**src/rtl/pcpi_div_ctrl_if.sv**
```systemverilog
// pcpi_div_ctrl_if
//   Bundles the PicoRV32 PCPI signals and the divider handshake that
//   pcpi_div_ctrl sits between.
//   modport slave  : the controller side (consumes the PCPI request and the
//                    divider results, produces the PCPI response and the
//                    divider start/operands).
//   modport master : the environment side (core plus divider datapath).
//
//   Handshake summary: the core raises pcpi_valid with a fixed pcpi_insn and
//   operands and holds them until it sees pcpi_ready. pcpi_ready and pcpi_wr
//   pulse for one cycle with pcpi_rd valid. div_start is a level: the divider
//   runs while it is high. div_finished is held high until div_start falls.
interface pcpi_div_ctrl_if #(
   parameter int WIDTH = 32
);
   logic             pcpi_valid;
   logic [31:0]      pcpi_insn;
   logic [WIDTH-1:0] pcpi_rs1;
   logic [WIDTH-1:0] pcpi_rs2;
   logic             pcpi_wr;
   logic [WIDTH-1:0] pcpi_rd;
   logic             pcpi_wait;
   logic             pcpi_ready;
   logic             div_start;
   logic             div_unsigned;
   logic [WIDTH-1:0] div_a;
   logic [WIDTH-1:0] div_b;
   logic [WIDTH-1:0] div_z;
   logic [WIDTH-1:0] div_r;
   logic             div_finished;

   modport slave (
      input  pcpi_valid, pcpi_insn, pcpi_rs1, pcpi_rs2,
      input  div_z, div_r, div_finished,
      output pcpi_wr, pcpi_rd, pcpi_wait, pcpi_ready,
      output div_start, div_unsigned, div_a, div_b
   );

   modport master (
      output pcpi_valid, pcpi_insn, pcpi_rs1, pcpi_rs2,
      output div_z, div_r, div_finished,
      input  pcpi_wr, pcpi_rd, pcpi_wait, pcpi_ready,
      input  div_start, div_unsigned, div_a, div_b
   );
endinterface

```
**src/rtl/pcpi_div_ctrl.sv**
```systemverilog
// pcpi_div_ctrl
//   PCPI front-end for an iterative divider. Decodes RV32M DIV/DIVU/REM/REMU,
//   latches the operands, runs the divider start/finished handshake and
//   returns quotient or remainder. Divide-by-zero and signed overflow are
//   answered directly without starting the divider.
//   Ports:
//     clk       rising-edge clock
//     resetn    synchronous active-low reset
//     bus       pcpi_div_ctrl_if.slave (PCPI request/response + divider)
//     dbg_state current FSM state (0 IDLE, 1 ISSUE, 2 RESP, 3 DRAIN)
module pcpi_div_ctrl #(
   parameter int WIDTH = 32
) (
   input  logic                  clk,
   input  logic                  resetn,
   pcpi_div_ctrl_if.slave        bus,
   output logic [1:0]            dbg_state
);
   typedef enum logic [1:0] {
      S_IDLE  = 2'd0,
      S_ISSUE = 2'd1,
      S_RESP  = 2'd2,
      S_DRAIN = 2'd3
   } state_t;

   localparam logic [WIDTH-1:0] MIN_NEG  = {1'b1, {(WIDTH-1){1'b0}}};
   localparam logic [WIDTH-1:0] ALL_ONES = '1;

   state_t           state;
   state_t           state_next;
   logic [1:0]       op;        // {select remainder, unsigned}
   logic [WIDTH-1:0] a_q;
   logic [WIDTH-1:0] b_q;
   logic [WIDTH-1:0] rd_q;
   logic             match;
   logic             accept;
   logic             rd_load;
   logic [WIDTH-1:0] rd_next;

   assign match = (bus.pcpi_insn[6:0] == 7'b0110011) &&
                  (bus.pcpi_insn[31:25] == 7'b0000001) &&
                  bus.pcpi_insn[14];

   always_comb begin
      state_next = state;
      accept     = 1'b0;
      rd_load    = 1'b0;
      rd_next    = '0;
      case (state)
         S_IDLE: begin
            // A still-high div_finished means the divider has not yet
            // cleared from the previous run; wait it out.
            if (bus.pcpi_valid && match && !bus.div_finished) begin
               accept = 1'b1;
               if (bus.pcpi_rs2 == '0) begin
                  rd_load    = 1'b1;
                  rd_next    = bus.pcpi_insn[13] ? bus.pcpi_rs1 : ALL_ONES;
                  state_next = S_RESP;
               end else if (!bus.pcpi_insn[12] && (bus.pcpi_rs1 == MIN_NEG) &&
                            (bus.pcpi_rs2 == ALL_ONES)) begin
                  rd_load    = 1'b1;
                  rd_next    = bus.pcpi_insn[13] ? '0 : MIN_NEG;
                  state_next = S_RESP;
               end else begin
                  state_next = S_ISSUE;
               end
            end
         end
         S_ISSUE: begin
            // A dropped request wins over a simultaneous finish.
            if (!bus.pcpi_valid) begin
               state_next = S_DRAIN;
            end else if (bus.div_finished) begin
               rd_load    = 1'b1;
               rd_next    = op[1] ? bus.div_r : bus.div_z;
               state_next = S_RESP;
            end
         end
         S_RESP: begin
            state_next = S_DRAIN;
         end
         S_DRAIN: begin
            // Hold off until the divider has dropped div_finished so a
            // still-held instruction is not accepted and run a second time.
            if (!bus.div_finished) state_next = S_IDLE;
         end
         default: begin
            state_next = S_IDLE;
         end
      endcase
   end

   always_ff @(posedge clk) begin
      if (!resetn) begin
         state <= S_IDLE;
         op    <= 2'b00;
         a_q   <= '0;
         b_q   <= '0;
         rd_q  <= '0;
      end else begin
         state <= state_next;
         if (accept) begin
            op  <= bus.pcpi_insn[13:12];
            a_q <= bus.pcpi_rs1;
            b_q <= bus.pcpi_rs2;
         end
         if (rd_load) rd_q <= rd_next;
      end
   end

   assign bus.pcpi_wait    = bus.pcpi_valid && match && (state != S_RESP);
   assign bus.pcpi_ready   = (state == S_RESP);
   assign bus.pcpi_wr      = (state == S_RESP);
   assign bus.pcpi_rd      = rd_q;
   assign bus.div_start    = (state == S_ISSUE);
   assign bus.div_unsigned = op[0];
   assign bus.div_a        = a_q;
   assign bus.div_b        = b_q;
   assign dbg_state        = state;
endmodule

```
**src/flat_wrapper.sv**
```systemverilog
// flat-port wrapper written by rule: the top's interface ports become plain ports
module pcpi_div_ctrl_flat 
#(
   parameter int WIDTH = 32
)
  (clk, resetn, dbg_state, bus_pcpi_valid, bus_pcpi_insn, bus_pcpi_rs1, bus_pcpi_rs2, bus_div_z, bus_div_r, bus_div_finished, bus_pcpi_wr, bus_pcpi_rd, bus_pcpi_wait, bus_pcpi_ready, bus_div_start, bus_div_unsigned, bus_div_a, bus_div_b);
  pcpi_div_ctrl_if #(.WIDTH(WIDTH)) bus_i ();
  input  logic clk;
  input  logic resetn;
  output logic [1:0] dbg_state;
  input wire logic [$bits(bus_i.pcpi_valid)-1:0] bus_pcpi_valid;
  input wire logic [$bits(bus_i.pcpi_insn)-1:0] bus_pcpi_insn;
  input wire logic [$bits(bus_i.pcpi_rs1)-1:0] bus_pcpi_rs1;
  input wire logic [$bits(bus_i.pcpi_rs2)-1:0] bus_pcpi_rs2;
  input wire logic [$bits(bus_i.div_z)-1:0] bus_div_z;
  input wire logic [$bits(bus_i.div_r)-1:0] bus_div_r;
  input wire logic [$bits(bus_i.div_finished)-1:0] bus_div_finished;
  output wire logic [$bits(bus_i.pcpi_wr)-1:0] bus_pcpi_wr;
  output wire logic [$bits(bus_i.pcpi_rd)-1:0] bus_pcpi_rd;
  output wire logic [$bits(bus_i.pcpi_wait)-1:0] bus_pcpi_wait;
  output wire logic [$bits(bus_i.pcpi_ready)-1:0] bus_pcpi_ready;
  output wire logic [$bits(bus_i.div_start)-1:0] bus_div_start;
  output wire logic [$bits(bus_i.div_unsigned)-1:0] bus_div_unsigned;
  output wire logic [$bits(bus_i.div_a)-1:0] bus_div_a;
  output wire logic [$bits(bus_i.div_b)-1:0] bus_div_b;
  assign bus_i.pcpi_valid = bus_pcpi_valid;
  assign bus_i.pcpi_insn = bus_pcpi_insn;
  assign bus_i.pcpi_rs1 = bus_pcpi_rs1;
  assign bus_i.pcpi_rs2 = bus_pcpi_rs2;
  assign bus_i.div_z = bus_div_z;
  assign bus_i.div_r = bus_div_r;
  assign bus_i.div_finished = bus_div_finished;
  assign bus_pcpi_wr = bus_i.pcpi_wr;
  assign bus_pcpi_rd = bus_i.pcpi_rd;
  assign bus_pcpi_wait = bus_i.pcpi_wait;
  assign bus_pcpi_ready = bus_i.pcpi_ready;
  assign bus_div_start = bus_i.div_start;
  assign bus_div_unsigned = bus_i.div_unsigned;
  assign bus_div_a = bus_i.div_a;
  assign bus_div_b = bus_i.div_b;
  pcpi_div_ctrl #(.WIDTH(WIDTH)) u_core (.clk(clk), .resetn(resetn), .bus(bus_i), .dbg_state(dbg_state));
endmodule
```
**config.mk**
```make
export PLATFORM = asap7
export DESIGN_NAME = pcpi_div_ctrl_flat
export DESIGN_NICKNAME = d
export VERILOG_FILES = /design/src/rtl/pcpi_div_ctrl_if.sv /design/src/rtl/pcpi_div_ctrl.sv /design/src/flat_wrapper.sv
export SDC_FILE = /design/constraint.sdc
export NUM_CORES = 1
export LEC_CHECK = 0
export BUFFER_PORTS_ARGS = -buffer_cell BUFx3_ASAP7_75t_R
export CORE_MARGIN = 1
export CORE_UTILIZATION = 35
export CORNER = WC
export DETAILED_ROUTE_END_ITERATION = 8
export PLACE_DENSITY_LB_ADDON = 0.1
export SLEW_MARGIN = 10
export SYNTH_ARGS = -nofsm -noshare
export SYNTH_HDL_FRONTEND = slang
export SYNTH_SLANG_ARGS = --single-unit
```
**constraint.sdc**
```tcl
# times in ps, capacitances in fF
create_clock -name clk -period 430 [get_ports clk]
set_input_delay 43 -clock clk [delete_from_list [all_inputs] [get_ports clk]]
set_output_delay 43 -clock clk [all_outputs]
set_load 2 [all_outputs]
```
Word-level counts from Yosys, hierarchy flattened
Cells that the tools add are included.

Equality and inequality tests: 11. Muxes and demuxes: 24. Reduce and logical (&&, ||, !) cells: 12.

Operators by type and width (number): $mux W32 (8); $eq A32 B32 Y1 const B (2); $pmux W32 S2 (1); $logic_not A32 Y1 (1); $mux W2 (6); $pmux W2 S4 (1); $eq A7 B1 Y1 const B (1); $eq A7 B6 Y1 const B (1); $logic_and A1 B1 Y1 (7); $mux W1 (7); $eq A2 B2 Y1 const B (2); $ne A2 B2 Y1 const B (2); $ne A3 B3 Y1 const B (1); $reduce_and A3 Y1 (1); $eq A2 B1 Y1 const B (1); $logic_not A1 Y1 (2); $logic_not A2 Y1 (1); $ne A2 B1 Y1 const B (1); $pmux W1 S2 (1).

Register bits after elaboration: 100. Word-level logic and storage cells: 52.

Depth between registers and ports, before layout
Gate-level depths: netlist (run 1).

Word-level depth: 7. Gate-level depth with buffers: 9. Mapped depth without buffers: 6.

Least setup slack after synthesis (run 1)
Ideal clock, no wire load.

Path kind: register to register. Start: register u_core.state[0] (netlist: u_core.dbg_state[0]). End: register u_core.rd_q[30] (netlist: u_core.bus.pcpi_rd[30]). Path slack: -30.5 ps. Data required time: 400.1 ps. Arrival: 430.6 ps. Stages on the path, launching flop included: 10. Path through: DFFHQNx1 > NAND2x1 > NOR2x1 > AND4x1 > BUFx6f > AND3x4 > BUFx6f > BUFx3 > OR4x1 > AOI21x1.

Longest elaborated chain between the ends: 2. Elaborated cells between the ends (all ways): 4. Classes of those cells: eq/ne (1); mux (2); reduce/logical (1).

RTL lines: from (decl) (RTL line pcpi_div_ctrl.sv:29) `state_t state;`; from (signal assigned) (RTL line pcpi_div_ctrl.sv:101) `state <= state_next;`; $eq A2 B1 Y1 or $logic_not A2 Y1 (tied branches) (RTL line pcpi_div_ctrl.sv:49) `case (state)`; $pmux W32 S2 or $pmux W1 S2 (tied branches) (RTL line pcpi_div_ctrl.sv:49); to (signal assigned) (RTL line pcpi_div_ctrl.sv:107) `if (rd_load) rd_q <= rd_next;`; to (decl) (RTL line pcpi_div_ctrl.sv:34) `logic [WIDTH-1:0] rd_q;`.

Parallel ways exist; a longest one is shown, timed or not. A chain may end at the register's enable or synchronous reset.

Worst setup path in the final report (run 1)
Start: register u_core.state[1] (netlist: u_core.dbg_state[1]). End: register u_core.rd_q[7] (netlist: u_core.bus.pcpi_rd[7]).

The elaborated chain is that of the path after synthesis.

==> results of run 1 <==
==> stage by stage <==
step	util, %	TNS, ps
after detailed placement	43.79	-87.01
after global routing	47.28	0
after floorplan	-	-179.1
after global placement	43.79	-55.01
final	47.28	0
after CTS	46.88	0
==> final timing paths <==
path | from | endpoint | slack, ps
max reg2reg | u_core.dbg_state[1] | u_core.bus.pcpi_rd[7] | 15
min reg2reg | u_core.bus.pcpi_rd[15] | u_core.bus.pcpi_rd[15] | 96
max | u_core.dbg_state[1] | u_core.bus.pcpi_rd[7] | 15
min | bus_div_r[5] | u_core.bus.pcpi_rd[5] | 4
==> power breakdown <==
part           total [mW]  switching [mW]  internal [mW]
clock network       0.145          0.0803         0.0643
registers           0.215     0.000000700          0.215
logic              0.0644          0.0240         0.0388
==> state kept, by name, summed over array words and instances (netlist names) <==
register	count
u_core.dbg_state	2
u_core.bus.div_a	32
u_core.bus.div_b	32
u_core.bus.pcpi_rd	32
u_core.op	2
==> cell usage after synthesis <==
cell        n  area (sq um)
AND3x4      1        0.2041
NOR3x1      1        0.1604
BUFx3       3        0.2624
OA211x2    69         8.048
AO21x1     36         3.149
AND4x2      1        0.1166
BUFx4f      2        0.2333
NAND2x1     7        0.6124
OR2x2      92         8.048
AND3x1      7        0.6124
OR4x1      36         3.674
OA21x2      1        0.1021
INVx2       1       0.05832
OR5x1       5        0.5832
INVx1     113         4.943
OA221x2     1        0.2333
BUFx2     109         7.946
DFFHQNx1  100         29.16
AND5x2      1        0.2916
AND2x2     42         3.674
OR3x1       5        0.4374
AND5x1      5        0.5832
BUFx6f      6        0.8748
AND2x4      1        0.1458
AO32x1      3        0.3499
AO211x2     1        0.2333
NOR3x2      1        0.2916
AND4x1     11         1.123
AOI22x1    28         4.082
AOI21x1    28         3.266
NOR2x1     14         1.225
==> repair_timing <==
action,CTS,global route
gates cloned,0,0
setup endpoints to repair,28,29
pin swaps,1,3
hold buffers,70,5
hold endpoints to repair,70,5
resized for setup,1,2
setup buffers,2,1
==> worst max-delay path, cell delays in order (launching register included) <==
cell      delay, ps
DFFHQNx1         93
NAND2x1          40
NOR2x1           30
AND4x2           41
AND3x4           54
BUFx6f           45
OR4x1            63
AOI21x1          19
==> logic make-up after synthesis <==
logic type,after synthesis,share of synthesized area (%)
simple gates,230,25.71
compound gates,167,22.97
flops,100,34.42
buf+inv,234,16.90
==> final cells by class <==
type | count | area [sq um]
Fill cell | 1266 | 125.8
Multi-Input combinational cell | 397 | 41.26
Timing Repair Buffer | 369 | 31.87
Sequential cell | 100 | 29.16
Inverter | 114 | 5.030
Tap cell | 114 | 3.324
Clock buffer | 12 | 1.677
Clock inverter | 4 | 0.4374
==> per-layer routing <==
layer / GRT usage (%) / part of all wire, % / vias up
M2: 21.02 / 39 / 3747
M3: 18.91 / 46 / 446
M5: 2.735 / 4.5 / 0
M1: - / - / 2898
M7: 0 / 0 / -
M6: 0 / 0 / 0
M4: 4.093 / 9.9 / 137
==> impl_metrics.env, run 1 <==
export IMPL_status="finished, final reports clean"
export IMPL_grt_pass1_vias=7371
export IMPL_synth_area_sq_um=84.72
export IMPL_fin_cells=1110
export IMPL_final_cell_mix="256 x BUFx3, 111 x INVx1, 100 x DFFHQNx1"
export IMPL_critPathLaunchType="register"
export IMPL_place_ws_ps=-6.727
export IMPL_worstMarginPinSlew_ps=125.1
export IMPL_first_pass_iters=4
export IMPL_ys_ff_latch=100
export IMPL_initial_core_util_pct=35.52
export IMPL_period_share_pct=96.47
export IMPL_vdd_ir_drop_max_uv=1823
export IMPL_skew_ps=7.591
export IMPL_report_final_slew_viol_count=0
export IMPL_rows=57
export IMPL_whs_ps=4.074
export IMPL_fin_nets=1155
export IMPL_cts_tree="done"
export IMPL_final_common_cell="BUFx3"
export IMPL_dr_wl_m3_microns=1134
export IMPL_relSlewSlack_pct=60.90
export IMPL_cts_max_level=3
export IMPL_whs_path_depth=4
export IMPL_route_m4_wl_microns=243
export IMPL_grt_max_degree=40
export IMPL_cts_buffers=9
export IMPL_final_cell_area_sq_um=112.8
export IMPL_synth_cell_type_count=31
export IMPL_core_area_sq_um=238.5
export IMPL_grt_usage_pct=9.573
export IMPL_final_setup_viol_count=0
export IMPL_drtIter0Drc=116
export IMPL_arrival_ps=490
export IMPL_fin_crit_ps=414.8
export IMPL_fmax_ghz=2.411
export IMPL_antenna_left=0
export IMPL_maxCapViolCount=0
export IMPL_syn2layout_area_growth_pct=33.09
export IMPL_dieArea_sq_um=308.3
export IMPL_avgViaCountPerCell=6.512
export IMPL_antenna_diode_count=0
export IMPL_avgRoutedWirePerCell_microns=2.206
export IMPL_fin_ws_ps=15.17
export IMPL_clock_path_buffers=2
export IMPL_drive_gt1_share_pct=60.24
export IMPL_ys_seq_area_share_pct=34.42
export IMPL_p_leak_nw=1831
export IMPL_synth_area_per_cell_sq_um=0.1159
export IMPL_die_h_microns=17.56
export IMPL_yosysWarnings=1
export IMPL_insertion_delay_ps=99
export IMPL_place_inst=1014
export IMPL_dieWidth_microns=17.56
export IMPL_io_buffers=251
export IMPL_gp_congestion=0.5552
export IMPL_cp_end_kind="register"
export IMPL_num_vias=7228
export IMPL_cts_root_buffer="BUFx4"
export IMPL_cts_sinks=100
export IMPL_synthCells=731
export IMPL_power_density_nw_per_um2=3761
export IMPL_rsz0062_at_grt="no"
export IMPL_hold_path_class="in -> reg"
export IMPL_cts_clk_slew_worst_paths_ps=50
export IMPL_post_dp_hpwl_microns=1924
export IMPL_rr_worst_depth=7
export IMPL_cp_max_fo=13
export IMPL_grt_pass1_wl_microns=3723
export IMPL_worstPathRequired_ps=505
export IMPL_finalWirelength_microns=2449
export IMPL_ios=267
export IMPL_wl_m2_microns=962
export IMPL_syn_nets=895
export IMPL_finalPower_uw=424.1
export IMPL_grt_overflow_total=0
export IMPL_place_area_sq_um=104.4
export IMPL_hold_viol_final=0
export IMPL_drc=0
export IMPL_path_class="reg -> reg"
Power figures use the tool's default switching activity.
==> inputs of run 2 (changes only) <==
--- a/config.mk
+++ b/config.mk
@@ -5,7 +5,7 @@
 export SDC_FILE = /design/constraint.sdc
 export NUM_CORES = 1
 export LEC_CHECK = 0
-export BUFFER_PORTS_ARGS = -buffer_cell BUFx3_ASAP7_75t_R
+export BUFFER_PORTS_ARGS = -buffer_cell BUFx4_ASAP7_75t_R
 export CORE_MARGIN = 1
 export CORE_UTILIZATION = 35
 export CORNER = WC
==> run 2 against run 1 <==
Compared with the run above:
- combinational power increased by 0.8%
- first-iteration DRC count is 5.2% higher
- total power shrank 2.5%
- sequential power about the same
- clock skew is 1.0 ps lower
- routed wire length down 0.53%
- highest routed layer unchanged
- clock power is 8% lower
==> impl_metrics.env, run 2 (synthesized netlist as in run 1, its figures left out) <==
export IMPL_finalWirelength_microns=2436
export IMPL_hold_path_class="in -> reg"
export IMPL_cts_buffers=9
export IMPL_clock_path_buffers=2
export IMPL_rrSetupSlack_ps=13
export IMPL_rows=57
export IMPL_gp_congestion=0.5586
export IMPL_grt_usage_pct=9.487
export IMPL_path_class="reg -> reg"
export IMPL_cts_sinks=100
export IMPL_cts_clk_slew_worst_paths_ps=46
export IMPL_whs_ps=8.964
export IMPL_crit_family="simple AND/OR/NAND/NOR gates"
export IMPL_report_final_slew_viol_count=0
export IMPL_period_share_pct=96.93
export IMPL_cp_end_kind="register"
export IMPL_grt_pass1_vias=7090
export IMPL_place_area_sq_um=108.6
export IMPL_drc=0
export IMPL_syn2layout_area_growth_pct=34.92
export IMPL_core_area_sq_um=238.5
export IMPL_power_frac_clock_pct=32.3
export IMPL_crit_chain="NAND2x1, NOR2x1, AND4x2, AND3x4, BUFx2, OR4x1, AOI21x1"
export IMPL_cp_max_fo=8
export IMPL_dieArea_sq_um=308.3
export IMPL_dieWidth_microns=17.56
export IMPL_rsz0062_at_grt="no"
export IMPL_multi_input_area_sq_um=41.26
export IMPL_final_setup_viol_count=0
export IMPL_vdd_ir_drop_max_uv=1363
export IMPL_cts_tree="done"
export IMPL_io_buffers=251
export IMPL_critPathLaunchType="register"
export IMPL_grt_max_degree=44
export IMPL_p_comb_share_pct=15.7
export IMPL_fin_crit_ps=416.8
export IMPL_worstPathRequired_ps=502
export IMPL_first_pass_iters=4
export IMPL_die_h_microns=17.56
export IMPL_cts_max_level=3
export IMPL_antenna_diode_count=0
export IMPL_initial_core_util_pct=35.52
export IMPL_path_buf_inv=1
export IMPL_arrival_ps=489
export IMPL_grt_overflow_total=0
export IMPL_relSlewSlack_pct=41.65
export IMPL_num_vias=7080
export IMPL_cts_root_buffer="BUFx4"
export IMPL_power_density_nw_per_um2=3618
export IMPL_avgViaCountPerCell=6.501
export IMPL_p_leak_nw=1913
export IMPL_power_frac_seq_pct=52.0
export IMPL_drtIter0Drc=122
export IMPL_fin_nets=1134
export IMPL_final_common_cell="BUFx4"
export IMPL_grt_pass1_wl_microns=3660
export IMPL_insertion_delay_ps=97
export IMPL_drive_gt1_share_pct=59.38
export IMPL_avgRoutedWirePerCell_microns=2.237
export IMPL_p_sw_uw=99.44
export IMPL_antenna_left=0
export IMPL_power_share_switching_pct=24.05
export IMPL_final_cell_area_sq_um=114.3
export IMPL_maxCapViolCount=0
export IMPL_nFillCells=1247
export IMPL_post_dp_hpwl_microns=1923
export IMPL_final_cell_mix="260 x BUFx4, 111 x INVx1, 100 x DFFHQNx1"
export IMPL_max_stage_delay_ps=93
export IMPL_place_ws_ps=-22.08
export IMPL_internal_power_uw=312.2
export IMPL_regArea_sq_um=29.16
export IMPL_fmax_ghz=2.399
export IMPL_ios=267
export IMPL_skew_ps=6.582
export IMPL_worstMarginPinSlew_ps=186.7
export IMPL_fin_ws_ps=13.19
export IMPL_status="finished, final reports clean"
export IMPL_hold_viol_final=0
export IMPL_slowest_stage="DFFHQNx1"
## run 2: changes by cell type in the layout (fill, tap and decap cells not counted), sizes merged
cell	before	now
BUF	381	360
## run 2: path summary, 6_finish.rpt
| check | startpoint | endpoint | cells past startpoint |
|---|---|---|---|
| min reg2reg | u_core.bus.pcpi_rd[26] | u_core.bus.pcpi_rd[26] | 2 |
| max | u_core.dbg_state[1] | u_core.bus.pcpi_rd[13] | 7 |
| max reg2reg | u_core.dbg_state[1] | u_core.bus.pcpi_rd[13] | 7 |
| min | bus_pcpi_insn[13] | u_core.bus.pcpi_rd[25] | 4 |
## run 2: power by group through the flow
| stage | Clock, mW | Sequential [mW] | Combinational [mW] |
|---|---|---|---|
| after global placement | 0 | 0.225 | 0.0588 |
| final | 0.134 | 0.215 | 0.0649 |
| after CTS | 0.136 | 0.215 | 0.0640 |
| after detailed placement | 0 | 0.225 | 0.0591 |
| after global routing | 0.142 | 0.215 | 0.0677 |
| after floorplan | 0 | 0.225 | 0.0209 |
## run 2: per-layer routing
metal	vias up	GRT usage, %	wire length (microns)
M7	-	0	0
M3	476	18.51	1114
M1	2856	-	-
M2	3615	20.22	931
M5	0	3.466	125
M6	0	0	0
M4	133	4.298	265
## run 2: repair_timing
action                     in CTS  in global routing
hold buffers                   38                 11
gates resized for setup         1                  1
setup buffers                   1                  2
hold endpoints to repair       38                 11
pin swaps                       1                  1
setup endpoints to repair      28                 19
## run 2: per-stage QoR
| stage | setup TNS [ps] | utilization [%] | cells | power [mW] |
|---|---|---|---|---|
| finish | 0 | 47.92 | 1089 | 0.4136 |
| global placement | -564.9 | 45.52 | 1021 | 0.2835 |
| floorplan | -179.1 | - | 731 | 0.2457 |
| global route | 0 | 47.92 | 1089 | 0.4248 |
| detailed placement | -658.3 | 45.52 | 1021 | 0.2839 |
| CTS | 0 | 47.52 | 1076 | 0.4150 |
## run 2: worst min-delay path: stages
cell and delay, ps:
BUFx4 35, NAND2x1 19, AOI22x1 18, AOI21x1 14
## run 2: layout make-up
class,instances,share of cell area [%]
clock buffers,12,1.352
repair buffers,348,29.43
well taps,114,2.908
clock inverters,4,0.3061
multi-input cells,397,36.10
flip-flops and latches,100,25.51
inverters,114,4.401
==> inputs of run 3 (changes only) <==
--- a/config.mk
+++ b/config.mk
@@ -5,11 +5,11 @@
 export SDC_FILE = /design/constraint.sdc
 export NUM_CORES = 1
 export LEC_CHECK = 0
-export BUFFER_PORTS_ARGS = -buffer_cell BUFx4_ASAP7_75t_R
 export CORE_MARGIN = 1
 export CORE_UTILIZATION = 35
 export CORNER = WC
 export DETAILED_ROUTE_END_ITERATION = 8
+export DONT_BUFFER_PORTS = 1
 export PLACE_DENSITY_LB_ADDON = 0.1
 export SLEW_MARGIN = 10
 export SYNTH_ARGS = -nofsm -noshare
==> run 3 against run 2 <==
Compared with the run above:
- maximum frequency fell by 0.51%
- flip-flop and latch count unchanged
- routed wire length increased by 2.6%
- register-to-register slack worse by 2 ps
- die area stayed put
- via count shrank 5.2%
- worst setup slack got worse by 2.1 ps
- critical endpoint is now u_core.bus.pcpi_rd[24]
- global-route usage shrank 0.076 points
- utilization fell by 7.3 points
- final area shrank 15%
- non-clock buffer count shrank 138
==> impl_metrics.env, run 3 (synthesized netlist as in run 1, its figures left out) <==
export IMPL_status="finished, final reports clean"
export IMPL_grt_util_m4_pct=4.478
export IMPL_whs_ps=5.756
export IMPL_fin_ws_ps=11.06
export IMPL_busiest_layer="M2"
export IMPL_finalWirelength_microns=2500
export IMPL_internal_power_uw=307.1
export IMPL_io_buffers=0
export IMPL_multi_input_area_sq_um=41.26
export IMPL_cp_end_kind="register"
export IMPL_rr_worst_depth=7
export IMPL_report_final_slew_viol_count=0
export IMPL_cts_root_buffer="BUFx4"
export IMPL_worstReg2RegStart="u_core.dbg_state[1]"
export IMPL_critPathLaunchType="register"
export IMPL_period_share_pct=97.43
export IMPL_arrival_ps=512
export IMPL_antenna_left=0
export IMPL_cts_sinks=100
export IMPL_cts_max_level=3
export IMPL_grt_overflow_total=0
export IMPL_critPathLaunch="u_core.dbg_state[1]"
export IMPL_worstPathRequired_ps=523
export IMPL_maxCapViolCount=0
export IMPL_p_sw_uw=95.43
export IMPL_p_leak_nw=1334
export IMPL_regArea_sq_um=29.16
export IMPL_dieArea_sq_um=308.3
export IMPL_post_dp_hpwl_microns=1784
export IMPL_grt_usage_pct=9.411
export IMPL_p_comb_share_pct=11.4
export IMPL_final_common_cell="BUFx2"
export IMPL_hold_viol_final=0
export IMPL_insertion_delay_ps=98
export IMPL_relSlewSlack_pct=48.48
export IMPL_clock_path_buffers=2
export IMPL_power_density_nw_per_um2=4172
export IMPL_fin_nets=996
export IMPL_syn2layout_area_growth_pct=14.27
export IMPL_drtIter0Drc=136
export IMPL_worstMarginPinSlew_ps=164.9
export IMPL_vdd_ir_drop_max_uv=1514
export IMPL_first_pass_iters=4
export IMPL_grt_use_m2_pct=20.03
export IMPL_fmax_ghz=2.387
export IMPL_power_frac_seq_pct=53.2
export IMPL_grt_use_m3_pct=18.68
export IMPL_final_setup_viol_count=0
export IMPL_die_h_microns=17.56
export IMPL_dieWidth_microns=17.56
export IMPL_gp_congestion=0.5759
export IMPL_grt_max_degree=74
export IMPL_rsz0062_at_grt="yes"
export IMPL_avgRoutedWirePerCell_microns=2.629
export IMPL_ios=267
export IMPL_drc=0
export IMPL_power_frac_clock_pct=35.3
export IMPL_final_cell_mix="194 x BUFx2, 111 x INVx1, 100 x DFFHQNx1"
export IMPL_antenna_diode_count=0
export IMPL_fin_setup_tns_ps=0
export IMPL_grt_pass1_wl_microns=3567
export IMPL_cp_max_fo=6
export IMPL_final_cell_area_sq_um=96.81
export IMPL_nFillCells=1213
export IMPL_cts_tree="done"
export IMPL_drive_gt1_share_pct=52.69
export IMPL_avgViaCountPerCell=7.061
export IMPL_skew_ps=7.991
export IMPL_rows=57
export IMPL_place_ws_ps=5.682
export IMPL_num_vias=6715
export IMPL_place_area_sq_um=81.15
export IMPL_critical_path_endpoint="u_core.bus.pcpi_rd[24]"
export IMPL_cts_clk_slew_worst_paths_ps=48
export IMPL_fin_crit_ps=418.9
export IMPL_path_class="reg -> reg"
export IMPL_hold_path_class="in -> reg"
export IMPL_grt_pass1_vias=6514
export IMPL_fin_cells=951
export IMPL_cts_buffers=9
export IMPL_power_share_switching_pct=23.63
export IMPL_place_inst=751
export IMPL_core_area_sq_um=238.5
export IMPL_rrSetupSlack_ps=11
export IMPL_r2r_end="u_core.bus.pcpi_rd[24]"
export IMPL_initial_core_util_pct=35.52
[run 3: cell types whose count changed in the layout (fill, tap and decap cells not counted), sizes merged]
| cell | previous run | this run |
|---|---|---|
| INV | 118 | 117 |
| BUF | 360 | 223 |
[run 3: critical path, cell delays in order, from the launching register on]
cell and delay (ps):
DFFHQNx1 94, NAND2x1 36, NOR2x1 29, AND4x2 41
AND3x4 54, BUFx2 46, OR4x1 58, OA211x2 54
[run 3: worst min-delay path by stage]
| stage | startpoint | to | slack, ps | cells after the start |
|---|---|---|---|---|
| floorplan | bus_pcpi_rs1[30] | u_core.bus.pcpi_rd[30] | 81 | 4 |
| global placement | resetn | u_core.dbg_state[1] | 54 | 1 |
| detailed placement | resetn | u_core.dbg_state[1] | 56 | 1 |
| CTS | bus_pcpi_rs2[12] | u_core.bus.div_b[12] | -13 | 2 |
| global route | bus_div_z[21] | u_core.bus.pcpi_rd[21] | 0.3 | 4 |
| finish | bus_div_r[30] | u_core.bus.pcpi_rd[30] | 6 | 4 |
[run 3: per-stage QoR]
stage	util (%)	power [mW]
final	40.59	0.4039
after global routing	40.59	0.4156
after CTS	39.67	0.4023
after detailed placement	34.02	0.2454
after global placement	34.02	0.2452
after floorplan	-	0.2457
[run 3: layout make-up]
cell class,count,share of cell area [%]
timing repair buffer,210,16.49
inverter,114,5.196
clock inverter,3,0.2861
tap,114,3.434
clock buffer,13,1.852
multi-input combinational,397,42.62
sequential,100,30.12
[run 3: power groups by stage]
stage                     Combinational, mW  Sequential [mW]  Clock (mW)
after CTS                            0.0427            0.215       0.145
after global placement               0.0205            0.225           0
after floorplan                      0.0209            0.225           0
after detailed placement             0.0206            0.225           0
final                                0.0462            0.215       0.143
after global routing                 0.0483            0.215       0.152
[run 3: repair_timing]
item	in CTS	in global routing
pin swaps	1	2
setup buffers	1	0
hold buffers	154	29
endpoints found under the setup margin	10	17
hold endpoints to repair	100	38
[run 3: per-layer routing]
metal | routed length, microns | part of all wire (%)
M2 | 941 | 38
M3 | 1125 | 45
M4 | 281 | 11
M5 | 151 | 6.0
M6 | 0 | 0
M7 | 0 | 0
